$ cat src/rtl/regfile_pkg.sv
// Shared register-file definitions used by decode, write-back mux and the register file.
package regfile_pkg;
    localparam int DATA_W = 16;
    localparam int ADDR_W = 3;
    localparam int NREG   = 2 ** ADDR_W;

    typedef logic [DATA_W-1:0] reg_data_t;
    typedef logic [ADDR_W-1:0] reg_addr_t;

    localparam reg_addr_t ZERO_REG = 3'd0;

    function automatic logic is_zero_reg(input reg_addr_t addr);
        return addr == ZERO_REG;
    endfunction
endpackage

$ cat src/rtl/regfile_scoreboard.sv
// Pending-write scoreboard: one busy bit per register, set on issue, cleared on write-back.
// Optional REGFILE_BYPASS_EN hides busy for a register being written this cycle.
module regfile_scoreboard
    import regfile_pkg::*;
#(
    parameter int ADDR_W = regfile_pkg::ADDR_W
) (
    input  logic              clk,
    input  logic              rst_n,
    input  logic              we,
    input  logic [ADDR_W-1:0] waddr,
    input  logic              issue,
    input  logic [ADDR_W-1:0] issue_addr,
    input  logic [ADDR_W-1:0] raddr_a,
    input  logic [ADDR_W-1:0] raddr_b,
    input  logic              ren_a,
    input  logic              ren_b,
    output logic              busy_a,
    output logic              busy_b,
    output logic              stall
);
    localparam int NUM_REG = 2 ** ADDR_W;

    logic [NUM_REG-1:0] busy_r;
    logic               wr_hit_s;
    logic               iss_hit_s;
    logic               busy_a_s;
    logic               busy_b_s;

    assign wr_hit_s  = we && (waddr != ADDR_W'(ZERO_REG));
    assign iss_hit_s = issue && (issue_addr != ADDR_W'(ZERO_REG));

    // Busy vector update; the issue assignment comes last so a same-edge set beats the clear.
    always_ff @(posedge clk or negedge rst_n) begin
        if (!rst_n) begin
            busy_r <= {NUM_REG{1'b0}};
        end else begin
            if (wr_hit_s) begin
                busy_r[waddr] <= 1'b0;
            end
            if (iss_hit_s) begin
                busy_r[issue_addr] <= 1'b1;
            end
        end
    end

    // Per-port busy lookup, optionally masked by a same-cycle write-back to that register.
    always_comb begin
        busy_a_s = busy_r[raddr_a];
        busy_b_s = busy_r[raddr_b];
`ifdef REGFILE_BYPASS_EN
        if (rst_n && wr_hit_s && (raddr_a == waddr) && !(iss_hit_s && (issue_addr == waddr))) begin
            busy_a_s = 1'b0;
        end else begin
            busy_a_s = busy_r[raddr_a];
        end
        if (rst_n && wr_hit_s && (raddr_b == waddr) && !(iss_hit_s && (issue_addr == waddr))) begin
            busy_b_s = 1'b0;
        end else begin
            busy_b_s = busy_r[raddr_b];
        end
`endif
    end

    assign busy_a = busy_a_s;
    assign busy_b = busy_b_s;
    assign stall  = (ren_a && busy_a_s) || (ren_b && busy_b_s);
endmodule

$ cat src/rtl/register_file.sv
// Eight-entry register file with r0 tied to zero, two combinational read ports and a scoreboard.
// Define REGFILE_BYPASS_EN to forward the write-back word to matching read ports in the same cycle.
module register_file
    import regfile_pkg::*;
#(
    parameter int DATA_W = regfile_pkg::DATA_W,
    parameter int ADDR_W = regfile_pkg::ADDR_W
) (
    input  logic              clk,
    input  logic              rst_n,
    input  logic              we,
    input  logic [ADDR_W-1:0] waddr,
    input  logic [DATA_W-1:0] wdata,
    input  logic [ADDR_W-1:0] raddr_a,
    input  logic [ADDR_W-1:0] raddr_b,
    input  logic              ren_a,
    input  logic              ren_b,
    output logic [DATA_W-1:0] rdata_a,
    output logic [DATA_W-1:0] rdata_b,
    input  logic              issue,
    input  logic [ADDR_W-1:0] issue_addr,
    output logic              busy_a,
    output logic              busy_b,
    output logic              stall
);
    localparam int NUM_REG = 2 ** ADDR_W;

    logic [DATA_W-1:0] regs_r [NUM_REG];
    logic [DATA_W-1:0] rd_a_s;
    logic [DATA_W-1:0] rd_b_s;
    logic              wr_hit_s;

    assign wr_hit_s = we && (waddr != ADDR_W'(ZERO_REG));

    // Storage array; entry 0 is only ever loaded with zero so r0 reads back as 0.
    always_ff @(posedge clk or negedge rst_n) begin
        if (!rst_n) begin
            for (int i = 0; i < NUM_REG; i++) begin
                regs_r[i] <= {DATA_W{1'b0}};
            end
        end else begin
            if (wr_hit_s) begin
                regs_r[waddr] <= wdata;
            end
        end
    end

    // Read muxes; bypass is gated by rst_n so outputs stay zero throughout reset.
    always_comb begin
        rd_a_s = regs_r[raddr_a];
        rd_b_s = regs_r[raddr_b];
`ifdef REGFILE_BYPASS_EN
        if (rst_n && wr_hit_s && (raddr_a == waddr)) begin
            rd_a_s = wdata;
        end else begin
            rd_a_s = regs_r[raddr_a];
        end
        if (rst_n && wr_hit_s && (raddr_b == waddr)) begin
            rd_b_s = wdata;
        end else begin
            rd_b_s = regs_r[raddr_b];
        end
`endif
    end

    assign rdata_a = rd_a_s;
    assign rdata_b = rd_b_s;

    regfile_scoreboard #(
        .ADDR_W(ADDR_W)
    ) u_scoreboard (
        .clk       (clk),
        .rst_n     (rst_n),
        .we        (we),
        .waddr     (waddr),
        .issue     (issue),
        .issue_addr(issue_addr),
        .raddr_a   (raddr_a),
        .raddr_b   (raddr_b),
        .ren_a     (ren_a),
        .ren_b     (ren_b),
        .busy_a    (busy_a),
        .busy_b    (busy_b),
        .stall     (stall)
    );
endmodule

$ cat config.mk
export PLATFORM = asap7
export DESIGN_NAME = register_file
export DESIGN_NICKNAME = d
export VERILOG_FILES = /design/src/rtl/regfile_pkg.sv /design/src/rtl/regfile_scoreboard.sv /design/src/rtl/register_file.sv
export SDC_FILE = /design/constraint.sdc
export NUM_CORES = 1
export LEC_CHECK = 0
export ABC_CLOCK_PERIOD_IN_PS = 230
export BUFFER_PORTS_ARGS = -buffer_cell BUFx4_ASAP7_75t_R
export CELL_PAD_IN_SITES_DETAIL_PLACEMENT = 0
export CELL_PAD_IN_SITES_GLOBAL_PLACEMENT = 1
export CORE_ASPECT_RATIO = 1.4
export CORE_MARGIN = 2.5
export CORE_UTILIZATION = 48
export CORNER = TC
export CTS_CLUSTER_DIAMETER = 15
export DETAILED_ROUTE_END_ITERATION = 8
export HOLD_SLACK_MARGIN = 3.0
export PLACE_DENSITY = 0.88
export SLEW_MARGIN = 10
export SYNTH_ARGS = -nofsm -noshare
export SYNTH_HDL_FRONTEND = slang
export SYNTH_SLANG_ARGS = --single-unit
$ cat constraint.sdc
# times in ps, capacitances in fF
create_clock -name clk -period 230 [get_ports clk]
set_clock_uncertainty 5 [all_clocks]
set_input_delay 34.5 -clock clk [delete_from_list [all_inputs] [get_ports clk]]
set_output_delay 34.5 -clock clk [all_outputs]
set_load 1 [all_outputs]
==> results of run 1 <==
-- cell usage in the layout, fill, tap and decap left out, drive strengths merged --
master	count
NOR2	46
AND4	5
INV	119
OA21	67
AO221	33
DFFASRHQN	119
AO33	1
AND2	100
TIEHI	119
OAI21	30
AO32	7
OR3	3
BUF	225
AO21	141
OA211	39
NAND2	75
OR4	2
-- cell type report --
type | count | area [um2]
flip-flops and latches | 119 | 45.11
multi-input cells | 549 | 53.35
inverters | 105 | 4.768
well taps | 130 | 3.791
fillers | 1239 | 82.23
tie cells | 119 | 5.205
repair buffers | 207 | 22.51
clock buffers | 18 | 3.572
clock inverters | 14 | 1.225
-- stage by stage --
stage                     setup WS [ps]  hold slack [ps]
after floorplan                   8.819            8.337
after detailed placement         -37.07            46.89
after CTS                        -105.8            4.491
after global routing             -115.3            6.165
after global placement           -36.10            47.28
final                            -107.1            9.770
-- power by group through the flow --
| stage | clock network (uW) | registers [uW] | logic, uW |
|---|---|---|---|
| 2_1_floorplan | 0 | 770 | 467 |
| 3_3_place_gp | 0 | 776 | 642 |
| 5_1_grt | 665 | 774 | 751 |
| 6_report | 638 | 768 | 716 |
| 3_5_place_dp | 0 | 777 | 647 |
| 4_1_cts | 641 | 767 | 712 |
-- how the worst max path moves through the flow --
stage | start | endpoint | slack [ps] | cells after the start
3_3_place_gp | raddr_b[0] | rdata_b[11] | -36 | 7
6_report | u_scoreboard.busy_r[7] | stall | -107 | 5
2_1_floorplan | raddr_b[0] | stall | 9 | 6
3_5_place_dp | raddr_b[0] | rdata_b[13] | -37 | 7
5_1_grt | u_scoreboard.busy_r[7] | stall | -115 | 5
4_1_cts | u_scoreboard.busy_r[7] | stall | -106 | 5
-- worst max-delay path: cells and delay by family (launching register included) --
kind | cells | cell delay (ps)
buf+inv | 1 | 18
compound gates | 2 | 78
flops | 1 | 70
simple gates | 2 | 46
-- cells by family after synthesis --
| family | count (synthesis) |
|---|---|
| buffers and inverters | 167 |
| AND/OR/NAND/NOR | 231 |
| flip-flops | 119 |
| other | 1 |
| AO/OA/AOI/OAI | 318 |
-- registers in the layout, summed over array words and instances, names as in the netlist --
signal               count
regs_r                 112
u_scoreboard.busy_r      7
-- layer usage --
metal | part of all wire [%] | up-vias | global-route usage, %
M1 | - | 3253 | -
M2 | 32 | 4964 | 18.58
M3 | 51 | 695 | 18.72
M4 | 14 | 59 | 2.726
M5 | 2.5 | 0 | 2.095
M6 | 0 | 0 | 0
M7 | 0 | - | 0
-- what timing repair did --
item	CTS	global route
pin swaps	54	13
setup buffers	15	2
setup endpoints to repair	35	35
gates resized for setup	78	0
hold endpoints to repair	146	2
gates cloned	0	0
hold buffers	44	1
==> summary.txt, run 1 <==
STA
  – Slew @ Worst Pin: 132.2 ps
  – Slew headroom: 58.68%
  – Setup violators final: 35
  – Max Transition Viols Final: 0
  – Setup ws final: -107.1 ps
  – Setup_tns: -2258 ps
  – F_max: 2967 MHz
  – Min cycle time layout: 337.1 ps
  – Final worst-path cycle share: 146.6%
  – Unrepaired setup endpoints after global routing: true
  – Fin. Hold Viols: 0

Placed design
  – Placed cells: 1,167
  – RD Place Congestion: 0.5783
  – Hpwl dp: 2019 um
  – Dpl cell area: 128.3 um2
  – Port buffer count: 68

Logic synthesis
  – Cells after synthesis: 836
  – Largest cells by area after synthesis: DFFASRHQNx1 (42%), AO21x1 (11%), AND2x2 (8.1%)
  – Simple-gate area share of the yosys netlist: 18.80%
  – Count leader, synth: AO21x1
  – Complex-gate fraction of the synthesized area: 30.47%
  – XOR/XNOR Fraction of Synth Area: 0%
  – Synth cell count leaders: AO21x1 (141), DFFASRHQNx1 (119), INVx1 (102), AND2x2 (100), NAND2x1 (75)
  – Sequential area share after synthesis: 41.66%
  – Post-synth top flop: DFFASRHQNx1
  – Largest family of logic cells by synthesized area: compound AO/OA/AOI/OAI gates
  – Synth top area share: 41.66%
  – Post-synthesis adder-cell area fraction: 0%
  – Area leader, netlist: DFFASRHQNx1
  – Number of synthesis warnings: 1
  – Register bit total from synthesis: 119
  – Async set-reset flop share out of synthesis: 100.0%
  – Netlist cell types: 24
  – Avg Inst Size Synth: 0.1295 um2
  – Mapped Area: 108.3 um2

Clock tree
  – Max clock buf depth: 2
  – Clock latency on the worst-skew pair: 84 ps
  – Reg clk slew, reported paths: 15 ps
  – Num Clock Sinks: 119
  – CTS Root Cell: BUFx4
  – TritonCTS Buffers: 17
  – H-tree depth: 4
  – CTS tree: built

Final layout
  – Antenna diodes: 0
  – Fraction of layout cells with a size suffix above 1: 40.76%
  – Nets: 1,152
  – Final cell count without fillers: 1,261
  – Post-layout util: 62.92%
  – Synth-to-Final Area Change: 28.87%
  – Finished layout cell area: 139.5 um2

Drt
  – Pre-Repair DR Iteration Count: 4
  – Vias: 8,971
  – DRT iter0 DRCs: 280
  – WL/cell: 2.289 um
  – M4 routed WL: 406 um
  – DR DRC count: 0
  – Final wirelength: 2887 um
  – WL M2: 927 um
  – Antenna viol nets, final: 0
  – Vias/cell: 7.114
  – Routed wl M3: 1479 um

Power
  – Switching share of power: 32.22%
  – NetSw: 683.6 uW
  – Pleak: 0.1072 uW
  – Overall power: 2122 uW
  – Internal Power: 1438 uW
  – Reg power frac: 36.2%
  – Clk network pwr share: 30.1%
  – Max VDD drop: 5277 uV
  – Combinational power share: 33.7%
  – P per Cell Area: 15,210 nW/um2

Worst setup path
  – Max FO, Critical Path: 3
  – Worst Reg-to-Reg Cells: 5
  – Reg-to-Reg Start: regs_r[84]
  – WP data arrival: 298 ps
  – Worst R2R End: regs_r[84]
  – Slowest stage cell on the critical path: DFFASRHQNx1
  – Crit-path cells: NAND2x1 -> OA211x2 -> OR3x1 -> AO33x2 -> BUFx6f
  – Critical Path RT: 191 ps
  – Endpoint class of the critical path: primary output
  – R2R setup slack: 49 ps
  – Crit path kind: flip-flop to primary output
  – Max incr delay on CP: 70 ps
  – Nature of the critical path startpoint: flip-flop

Floorplanning
  – Core area: 221.8 um2
  – Core Rows: 65
  – DIE AREA: 402.9 um2
  – DIE HEIGHT: 22.77 um
  – Initial Util: 48.82%
  – Num ports: 69
  – Die width: 17.69 um

Worst hold path
  – Min-Delay Path Class: input pin to flip-flop
  – Cell count of the worst hold path: 4
  – End of the worst hold path: regs_r[34]
  – Hold path start: wdata[2]

Global route
  – Congestion Overflow GR: 0
  – Largest net degree at the start of global routing: 60
  – Tot GR Track Use: 8.729%
  – First-pass GRT wire length: 4449 um
  – Number of global-route vias before repair: 8,073

Outcome
  – Failing checks: negative setup slack
  – Status: finished with violations

Flow run
  – Total of max-cap violations: 0
Note: power is estimated with default switching activity, not from simulation.
==> run 2, diff against run 1 <==
--- a/config.mk
+++ b/config.mk
@@ -17,6 +17,7 @@
 export DETAILED_ROUTE_END_ITERATION = 8
 export HOLD_SLACK_MARGIN = 3.0
 export PLACE_DENSITY = 0.88
+export SKIP_LAST_GASP = 1
 export SLEW_MARGIN = 10
 export SYNTH_ARGS = -nofsm -noshare
 export SYNTH_HDL_FRONTEND = slang
==> run 2 against run 1 <==
Critical endpoint unchanged. Global-route usage barely moved. Total power is essentially flat. Die area unchanged. Critical path depth stayed put. Count of clock-buffer cells in the layout unchanged. The run still ends with negative setup slack unresolved. Core utilization about the same. Highest routed layer unchanged. Clock power about the same. Sequential share of layout area about the same. Register-to-register slack about the same. Sequential power hardly changed.
==> summary.txt, run 2 (synthesis results as in run 1) <==
Drt
  – Vias/cell: 7.108 (about the same)
  – DRT iter0 DRCs: 275 (-1.8%)
  – Antenna viol nets, final: 0 (unchanged)
  – Vias: 8,963 (-0.089%)
  – DR DRC count: 0 (unchanged)
  – Pre-Repair DR Iteration Count: 4 (unchanged)
  – WL/cell: 2.289 um (about the same)
  – Final wirelength: 2886 um (about the same)

Floorplanning
  – Die width: 17.69 um (unchanged)
  – DIE HEIGHT: 22.77 um (unchanged)
  – Initial Util: 48.82% (unchanged)
  – DIE AREA: 402.9 um2 (unchanged)
  – Core Rows: 65 (unchanged)
  – Num ports: 69 (unchanged)
  – Core area: 221.8 um2 (unchanged)

Worst setup path
  – Crit path max-delay family: compound AO/OA/AOI/OAI gates
  – Endpoint class of the critical path: primary output
  – Max incr delay on CP: 70 ps (about the same)
  – WP data arrival: 298 ps (about the same)
  – Critical Path RT: 191 ps (about the same)
  – Slowest stage cell on the critical path: DFFASRHQNx1
  – Crit-path cells: NAND2x1 -> OA211x2 -> OR3x1 -> AO33x2 -> BUFx6f
  – Crit path kind: flip-flop to primary output
  – Nature of the critical path startpoint: flip-flop
  – Max FO, Critical Path: 3 (unchanged)
  – CP Buf/Inv Count: 1 (unchanged)

STA
  – Fin. Hold Viols: 0 (unchanged)
  – Slew @ Worst Pin: 133.0 ps (+0.7824 ps)
  – Setup_tns: -2268 ps (-9.940 ps)
  – Min cycle time layout: 337.9 ps (+0.8770 ps)
  – Final worst-path cycle share: 146.9% (+0.38 points)
  – Setup ws final: -107.9 ps (-0.8770 ps)
  – Max Transition Viols Final: 0 (unchanged)
  – Unrepaired setup endpoints after global routing: true
  – F_max: 2959 MHz (-0.26%)
  – Slew headroom: 58.43% (-0.24 points)
  – Setup violators final: 35 (unchanged)

Final layout
  – Final cell count without fillers: 1,261 (unchanged)
  – Nets: 1,152 (unchanged)
  – Commonest non-fill, non-tap cells in the layout: AO21x1 (141), DFFASRHQNx1 (119), TIEHIx1 (119)
  – Area of the multi-input gates: 53.35 um2 (unchanged)
  – Synth-to-Final Area Change: 28.82% (about the same)
  – Antenna diodes: 0 (unchanged)
  – Sequential cell area: 45.11 um2 (unchanged)
  – Top reg by flops: regs_r
  – FILL cells: 1,241 (+0.16%)
  – Registers with the most flip-flops: regs_r x112, u_scoreboard.busy_r x7
  – Fraction of layout cells with a size suffix above 1: 40.76% (unchanged)
  – Largest register FFs: 112 (unchanged)
  – Most common cell after layout, fill and taps aside: AO21x1

Power
  – Reg power frac: 36.2% (about the same)
  – Clk network pwr share: 30.1% (about the same)
  – Switching share of power: 32.23% (about the same)
  – Max VDD drop: 5277 uV (about the same)
  – Internal Power: 1437 uW (about the same)
  – P per Cell Area: 15,200 nW/um2 (about the same)
  – NetSw: 683.5 uW (about the same)
  – Combinational power share: 33.7% (about the same)
  – Pleak: 0.1070 uW (-0.13%)

Clock tree
  – Clock latency on the worst-skew pair: 84 ps (about the same)
  – Reg clk slew, reported paths: 15 ps (about the same)
  – TritonCTS Buffers: 17 (unchanged)
  – H-tree depth: 4 (unchanged)
  – CTS tree: built
  – CTS Root Cell: BUFx4
  – Max clock buf depth: 2 (unchanged)
  – Num Clock Sinks: 119 (unchanged)

Global route
  – Congestion Overflow GR: 0 (unchanged)
  – Number of global-route vias before repair: 8,074 (+0.012%)
  – Largest net degree at the start of global routing: 60 (unchanged)
  – Tot GR Track Use: 8.727% (about the same)
  – First-pass GRT wire length: 4449 um (unchanged)

Placed design
  – RD Place Congestion: 0.5783 (unchanged)
  – Placed cells: 1,167 (unchanged)
  – Port buffer count: 68 (unchanged)
  – Hpwl dp: 2019 um (unchanged)

Outcome
  – Failing checks: negative setup slack
  – Status: finished with violations

Worst hold path
  – Min-Delay Path Class: input pin to flip-flop

Flow run
  – Total of max-cap violations: 0 (unchanged)
==> run 2: final cells by class <==
cell class	count	area share (%)
flip-flops and latches	119	32.34
inverters	105	3.418
clock inverters	14	0.8781
well taps	130	2.718
repair buffers	207	16.10
clock buffers	18	2.561
multi-input cells	549	38.25
tie cells	119	3.732
==> run 2: path summary, 6_finish.rpt <==
check	startpoint	to	slack, ps	cells after the start
max	u_scoreboard.busy_r[7]	stall	-108	5
min	wdata[2]	regs_r[34]	10	4
max reg2reg	regs_r[84]	regs_r[84]	49	5
min reg2reg	regs_r[94]	regs_r[94]	66	2
max in group asynchronous	rst_n	regs_r[27]	138	5
min in group asynchronous	rst_n	regs_r[105]	15	5
==> run 2: worst reg2reg max path: cells and delay by family, from the launching register on <==
kind | cells | stage delay [ps]
compound gates | 1 | 23
buf+inv | 3 | 61
flops | 1 | 65
simple gates | 1 | 11
==> run 2: routing by layer <==
layer | vias up | wire length, um | global-route usage, %
M1 | 3253 | - | -
M7 | - | 0 | 0
M5 | 0 | 72 | 2.095
M4 | 61 | 398 | 2.726
M3 | 684 | 1486 | 18.72
M6 | 0 | 0 | 0
M2 | 4965 | 929 | 18.57
==> run 2: power by group through the flow <==
stage	Clock [uW]	Combinational, uW	Sequential, uW
5_1_grt	665	750	774
6_report	638	715	768
2_1_floorplan	0	467	770
3_5_place_dp	0	647	777
4_1_cts	641	711	767
3_3_place_gp	0	642	776
==> run 2: metrics by stage <==
step                area, um2  setup slack [ps]  power, uW  hold slack, ps  util (%)
floorplan               113.4             8.819       1237           8.337         -
global placement        128.3            -36.10       1418           47.28     57.87
detailed placement      128.3            -37.07       1424           46.89     57.87
CTS                     139.2            -105.8       2119           4.491     62.77
global route            139.5            -115.3       2188           6.165     62.89
finish                  139.5            -107.9       2121           9.715     62.89
==> run 2: repair_timing <==
action                                  CTS  global route
hold endpoints to repair                146             2
hold buffers                             44             1
resized for setup                        75             1
pin swaps                                54            14
endpoints found under the setup margin   35            35
setup buffers                            15             2
==> run 3, diff against run 2 <==
--- a/config.mk
+++ b/config.mk
@@ -5,18 +5,19 @@
 export SDC_FILE = /design/constraint.sdc
 export NUM_CORES = 1
 export LEC_CHECK = 0
-export ABC_CLOCK_PERIOD_IN_PS = 230
+export ABC_CLOCK_PERIOD_IN_PS = 270
 export BUFFER_PORTS_ARGS = -buffer_cell BUFx4_ASAP7_75t_R
 export CELL_PAD_IN_SITES_DETAIL_PLACEMENT = 0
 export CELL_PAD_IN_SITES_GLOBAL_PLACEMENT = 1
 export CORE_ASPECT_RATIO = 1.4
 export CORE_MARGIN = 2.5
-export CORE_UTILIZATION = 48
+export CORE_UTILIZATION = 45
 export CORNER = TC
+export CTS_BUF_LIST = BUFx2_ASAP7_75t_R BUFx4_ASAP7_75t_R BUFx8_ASAP7_75t_R
 export CTS_CLUSTER_DIAMETER = 15
 export DETAILED_ROUTE_END_ITERATION = 8
 export HOLD_SLACK_MARGIN = 3.0
-export PLACE_DENSITY = 0.88
+export PLACE_DENSITY = 0.86
 export SKIP_LAST_GASP = 1
 export SLEW_MARGIN = 10
 export SYNTH_ARGS = -nofsm -noshare
==> constraint.sdc (replaced) <==
# times in ps, capacitances in fF
create_clock -name clk -period 270 [get_ports clk]
set_clock_uncertainty 5 [all_clocks]
set_input_delay 40.5 -clock clk [delete_from_list [all_inputs] [get_ports clk]]
set_output_delay 40.5 -clock clk [all_outputs]
set_load 1 [all_outputs]
==> run 3 against run 2 <==
The run still ends with negative setup slack unresolved. Sequential power fell by 15%. Final cell count fell by 2.9%. Total power fell by 19%. First-iteration DRC count fell by 16%. Critical path depth did not move. Routed wire length fell by 0.97%. Combinational power fell by 16%. Count of clock-buffer cells in the layout rose by 3. Sequential share of layout area rose by 0.91 points. Die area rose by 5.0%. Largest cell class unchanged.
==> summary.txt, run 3 (synthesis results as in run 1) <==
Outcome
  – Status: finished with violations
  – Failing checks: negative setup slack

Power
  – P per Cell Area: 12,630 nW/um2 (-17%)
  – Switching share of power: 31.78% (-0.45 points)
  – Clk network pwr share: 26.7% (-3.4 points)
  – Reg power frac: 38.2% (+2.0 points)
  – Pleak: 0.1008 uW (-5.8%)
  – Combinational power share: 35.2% (+1.5 points)
  – Internal Power: 1168 uW (-19%)
  – Overall power: 1713 uW (-19%)
  – Max VDD drop: 3377 uV (-36%)
  – NetSw: 544.2 uW (-20%)

Floorplanning
  – DIE HEIGHT: 23.35 um (+2.6%)
  – Num ports: 69 (unchanged)
  – Initial Util: 45.80% (-3.0 points)
  – DIE AREA: 422.9 um2 (+5.0%)
  – Core Rows: 67 (+3.1%)
  – Core area: 236.4 um2 (+6.6%)
  – Die width: 18.11 um (+2.4%)

Clock tree
  – Clock latency on the worst-skew pair: 79 ps (-6 ps)
  – CTS Root Cell: BUFx4
  – Max clock buf depth: 2 (unchanged)
  – TritonCTS Buffers: 17 (unchanged)
  – Reg clk slew, reported paths: 15 ps (about the same)
  – Num Clock Sinks: 119 (unchanged)
  – CTS tree: built
  – H-tree depth: 4 (unchanged)

Worst setup path
  – Max incr delay on CP: 68 ps (-2 ps)
  – Endpoint class of the critical path: primary output
  – Max FO, Critical Path: 3 (unchanged)
  – Crit path kind: flip-flop to primary output
  – Worst Reg-to-Reg Cells: 5 (unchanged)
  – Nature of the critical path startpoint: flip-flop
  – R2R setup slack: 83 ps (+34 ps)
  – Crit-path cells: NAND2x1 -> OA211x2 -> OR3x1 -> AO33x2 -> BUFx6f
  – Slowest stage cell on the critical path: DFFASRHQNx1
  – WP data arrival: 290 ps (-8 ps)
  – Reg-to-Reg Start: regs_r[90]
  – Critical Path RT: 225 ps (+34 ps)
  – Worst R2R End: regs_r[90]

STA
  – Unrepaired setup endpoints after global routing: true
  – Slew @ Worst Pin: 220.0 ps (+86.94 ps)
  – Setup ws final: -65.59 ps (+42.35 ps)
  – Fin. Hold Viols: 0 (unchanged)
  – Setup violators final: 35 (unchanged)
  – Slew headroom: 31.26% (-27 points)
  – F_max: 2980 MHz
  – Min cycle time layout: 335.6 ps
  – Setup_tns: -884.3 ps (+1384 ps)
  – Final worst-path cycle share: 124.3%
  – Max Transition Viols Final: 0 (unchanged)

Drt
  – Antenna viol nets, final: 0 (unchanged)
  – WL M2: 962 um (+3.6%)
  – DR DRC count: 0 (unchanged)
  – DRT iter0 DRCs: 230 (-16%)
  – Routed wl M3: 1447 um (-2.6%)
  – WL/cell: 2.333 um (+1.9%)
  – Final wirelength: 2858 um (-0.97%)
  – Pre-Repair DR Iteration Count: 4 (unchanged)
  – Vias/cell: 7.090 (-0.25%)
  – M4 routed WL: 392 um (-1.5%)
  – Vias: 8,685 (-3.1%)

Global route
  – Congestion Overflow GR: 0 (unchanged)
  – Number of global-route vias before repair: 7,801 (-3.4%)
  – Tot GR Track Use: 8.211% (-0.52 points)
  – Largest net degree at the start of global routing: 45 (-25%)
  – First-pass GRT wire length: 4314 um (-3.0%)

Final layout
  – Sequential cell area: 45.11 um2 (unchanged)
  – Largest register FFs: 112 (unchanged)
  – Synth-to-Final Area Change: 25.29%
  – Registers with the most flip-flops: regs_r x112, u_scoreboard.busy_r x7
  – Top reg by flops: regs_r
  – Post-layout util: 57.38% (-5.5 points)
  – Commonest non-fill, non-tap cells in the layout: AO21x1 (141), DFFASRHQNx1 (119), TIEHIx1 (119)
  – Antenna diodes: 0 (unchanged)
  – Most common cell after layout, fill and taps aside: AO21x1
  – Fraction of layout cells with a size suffix above 1: 38.86% (-1.9 points)
  – Area of the multi-input gates: 53.35 um2 (unchanged)
  – Nets: 1,114 (-3.3%)
  – FILL cells: 1,273 (+2.6%)

Worst hold path
  – Cell count of the worst hold path: 3 (-1)
  – Hold path start: wdata[7]
  – Min-Delay Path Class: input pin to flip-flop
  – End of the worst hold path: regs_r[7]

Flow run
  – Total of max-cap violations: 0 (unchanged)

Placed design
  – RD Place Congestion: 0.5758 (-0.43%)
  – Hpwl dp: 1943 um (-3.8%)
  – Pre-CTS WS: -8.739 ps (+28.33 ps)
  – Port buffer count: 68 (unchanged)
==> run 3: power groups by stage <==
stage	sequential [uW]	clock (uW)	combinational (uW)
after global routing	659	477	632
final	653	457	602
after detailed placement	669	0	519
after floorplan	656	0	397
after CTS	654	460	599
after global placement	668	0	516
==> run 3: timing repair <==
| item | CTS | global route |
|---|---|---|
| cloned | 0 | 0 |
| hold buffers | 22 | 0 |
| endpoints found under the setup margin | 35 | 35 |
| setup buffers | 34 | 2 |
| gates resized for setup | 77 | 2 |
| endpoints found under the hold margin | 99 | 0 |
| pin swaps | 56 | 11 |
==> run 3: per-layer routing <==
metal	vias to the layer above	global-route usage (%)	share of wire, %
M7	-	0	0
M5	0	1.699	1.9
M6	0	0	0
M2	4837	17.97	34
M4	45	2.679	14
M1	3175	-	-
M3	628	17.36	51
==> run 3: worst max path at each step <==
stage / from / to / slack [ps] / cells past startpoint
2_1_floorplan: raddr_b[0] / stall / 37 / 6
4_1_cts: u_scoreboard.busy_r[7] / stall / -68 / 5
6_report: u_scoreboard.busy_r[7] / stall / -66 / 5
5_1_grt: u_scoreboard.busy_r[7] / stall / -76 / 5
3_3_place_gp: raddr_b[0] / rdata_b[14] / -8 / 7
3_5_place_dp: raddr_b[0] / rdata_b[14] / -9 / 7
==> run 3: metrics by stage <==
stage               instances  hold WS, ps  area [um2]
floorplan                 954        14.34       113.4
global placement         1137        58.81       125.2
detailed placement       1137        59.51       125.2
CTS                      1223        4.893       135.4
global route             1225        3.328       135.7
finish                   1225        7.810       135.7
==> run 3: final cells by class <==
cell class	instances	share of cell area, %
Multi-Input combinational cell	549	39.33
Sequential cell	119	33.25
Tap cell	134	2.880
Timing Repair Buffer	169	14.18
Clock inverter	9	0.4729
Tie cell	119	3.837
Inverter	105	3.547
Clock buffer	21	2.504
==> run 3: worst max-delay path, delay by kind of cell, from the launching register on <==
family	cells	cell delay [ps]
AO/OA/AOI/OAI	2	80
buffers and inverters	1	18
flip-flops	1	68
AND/OR/NAND/NOR	2	45
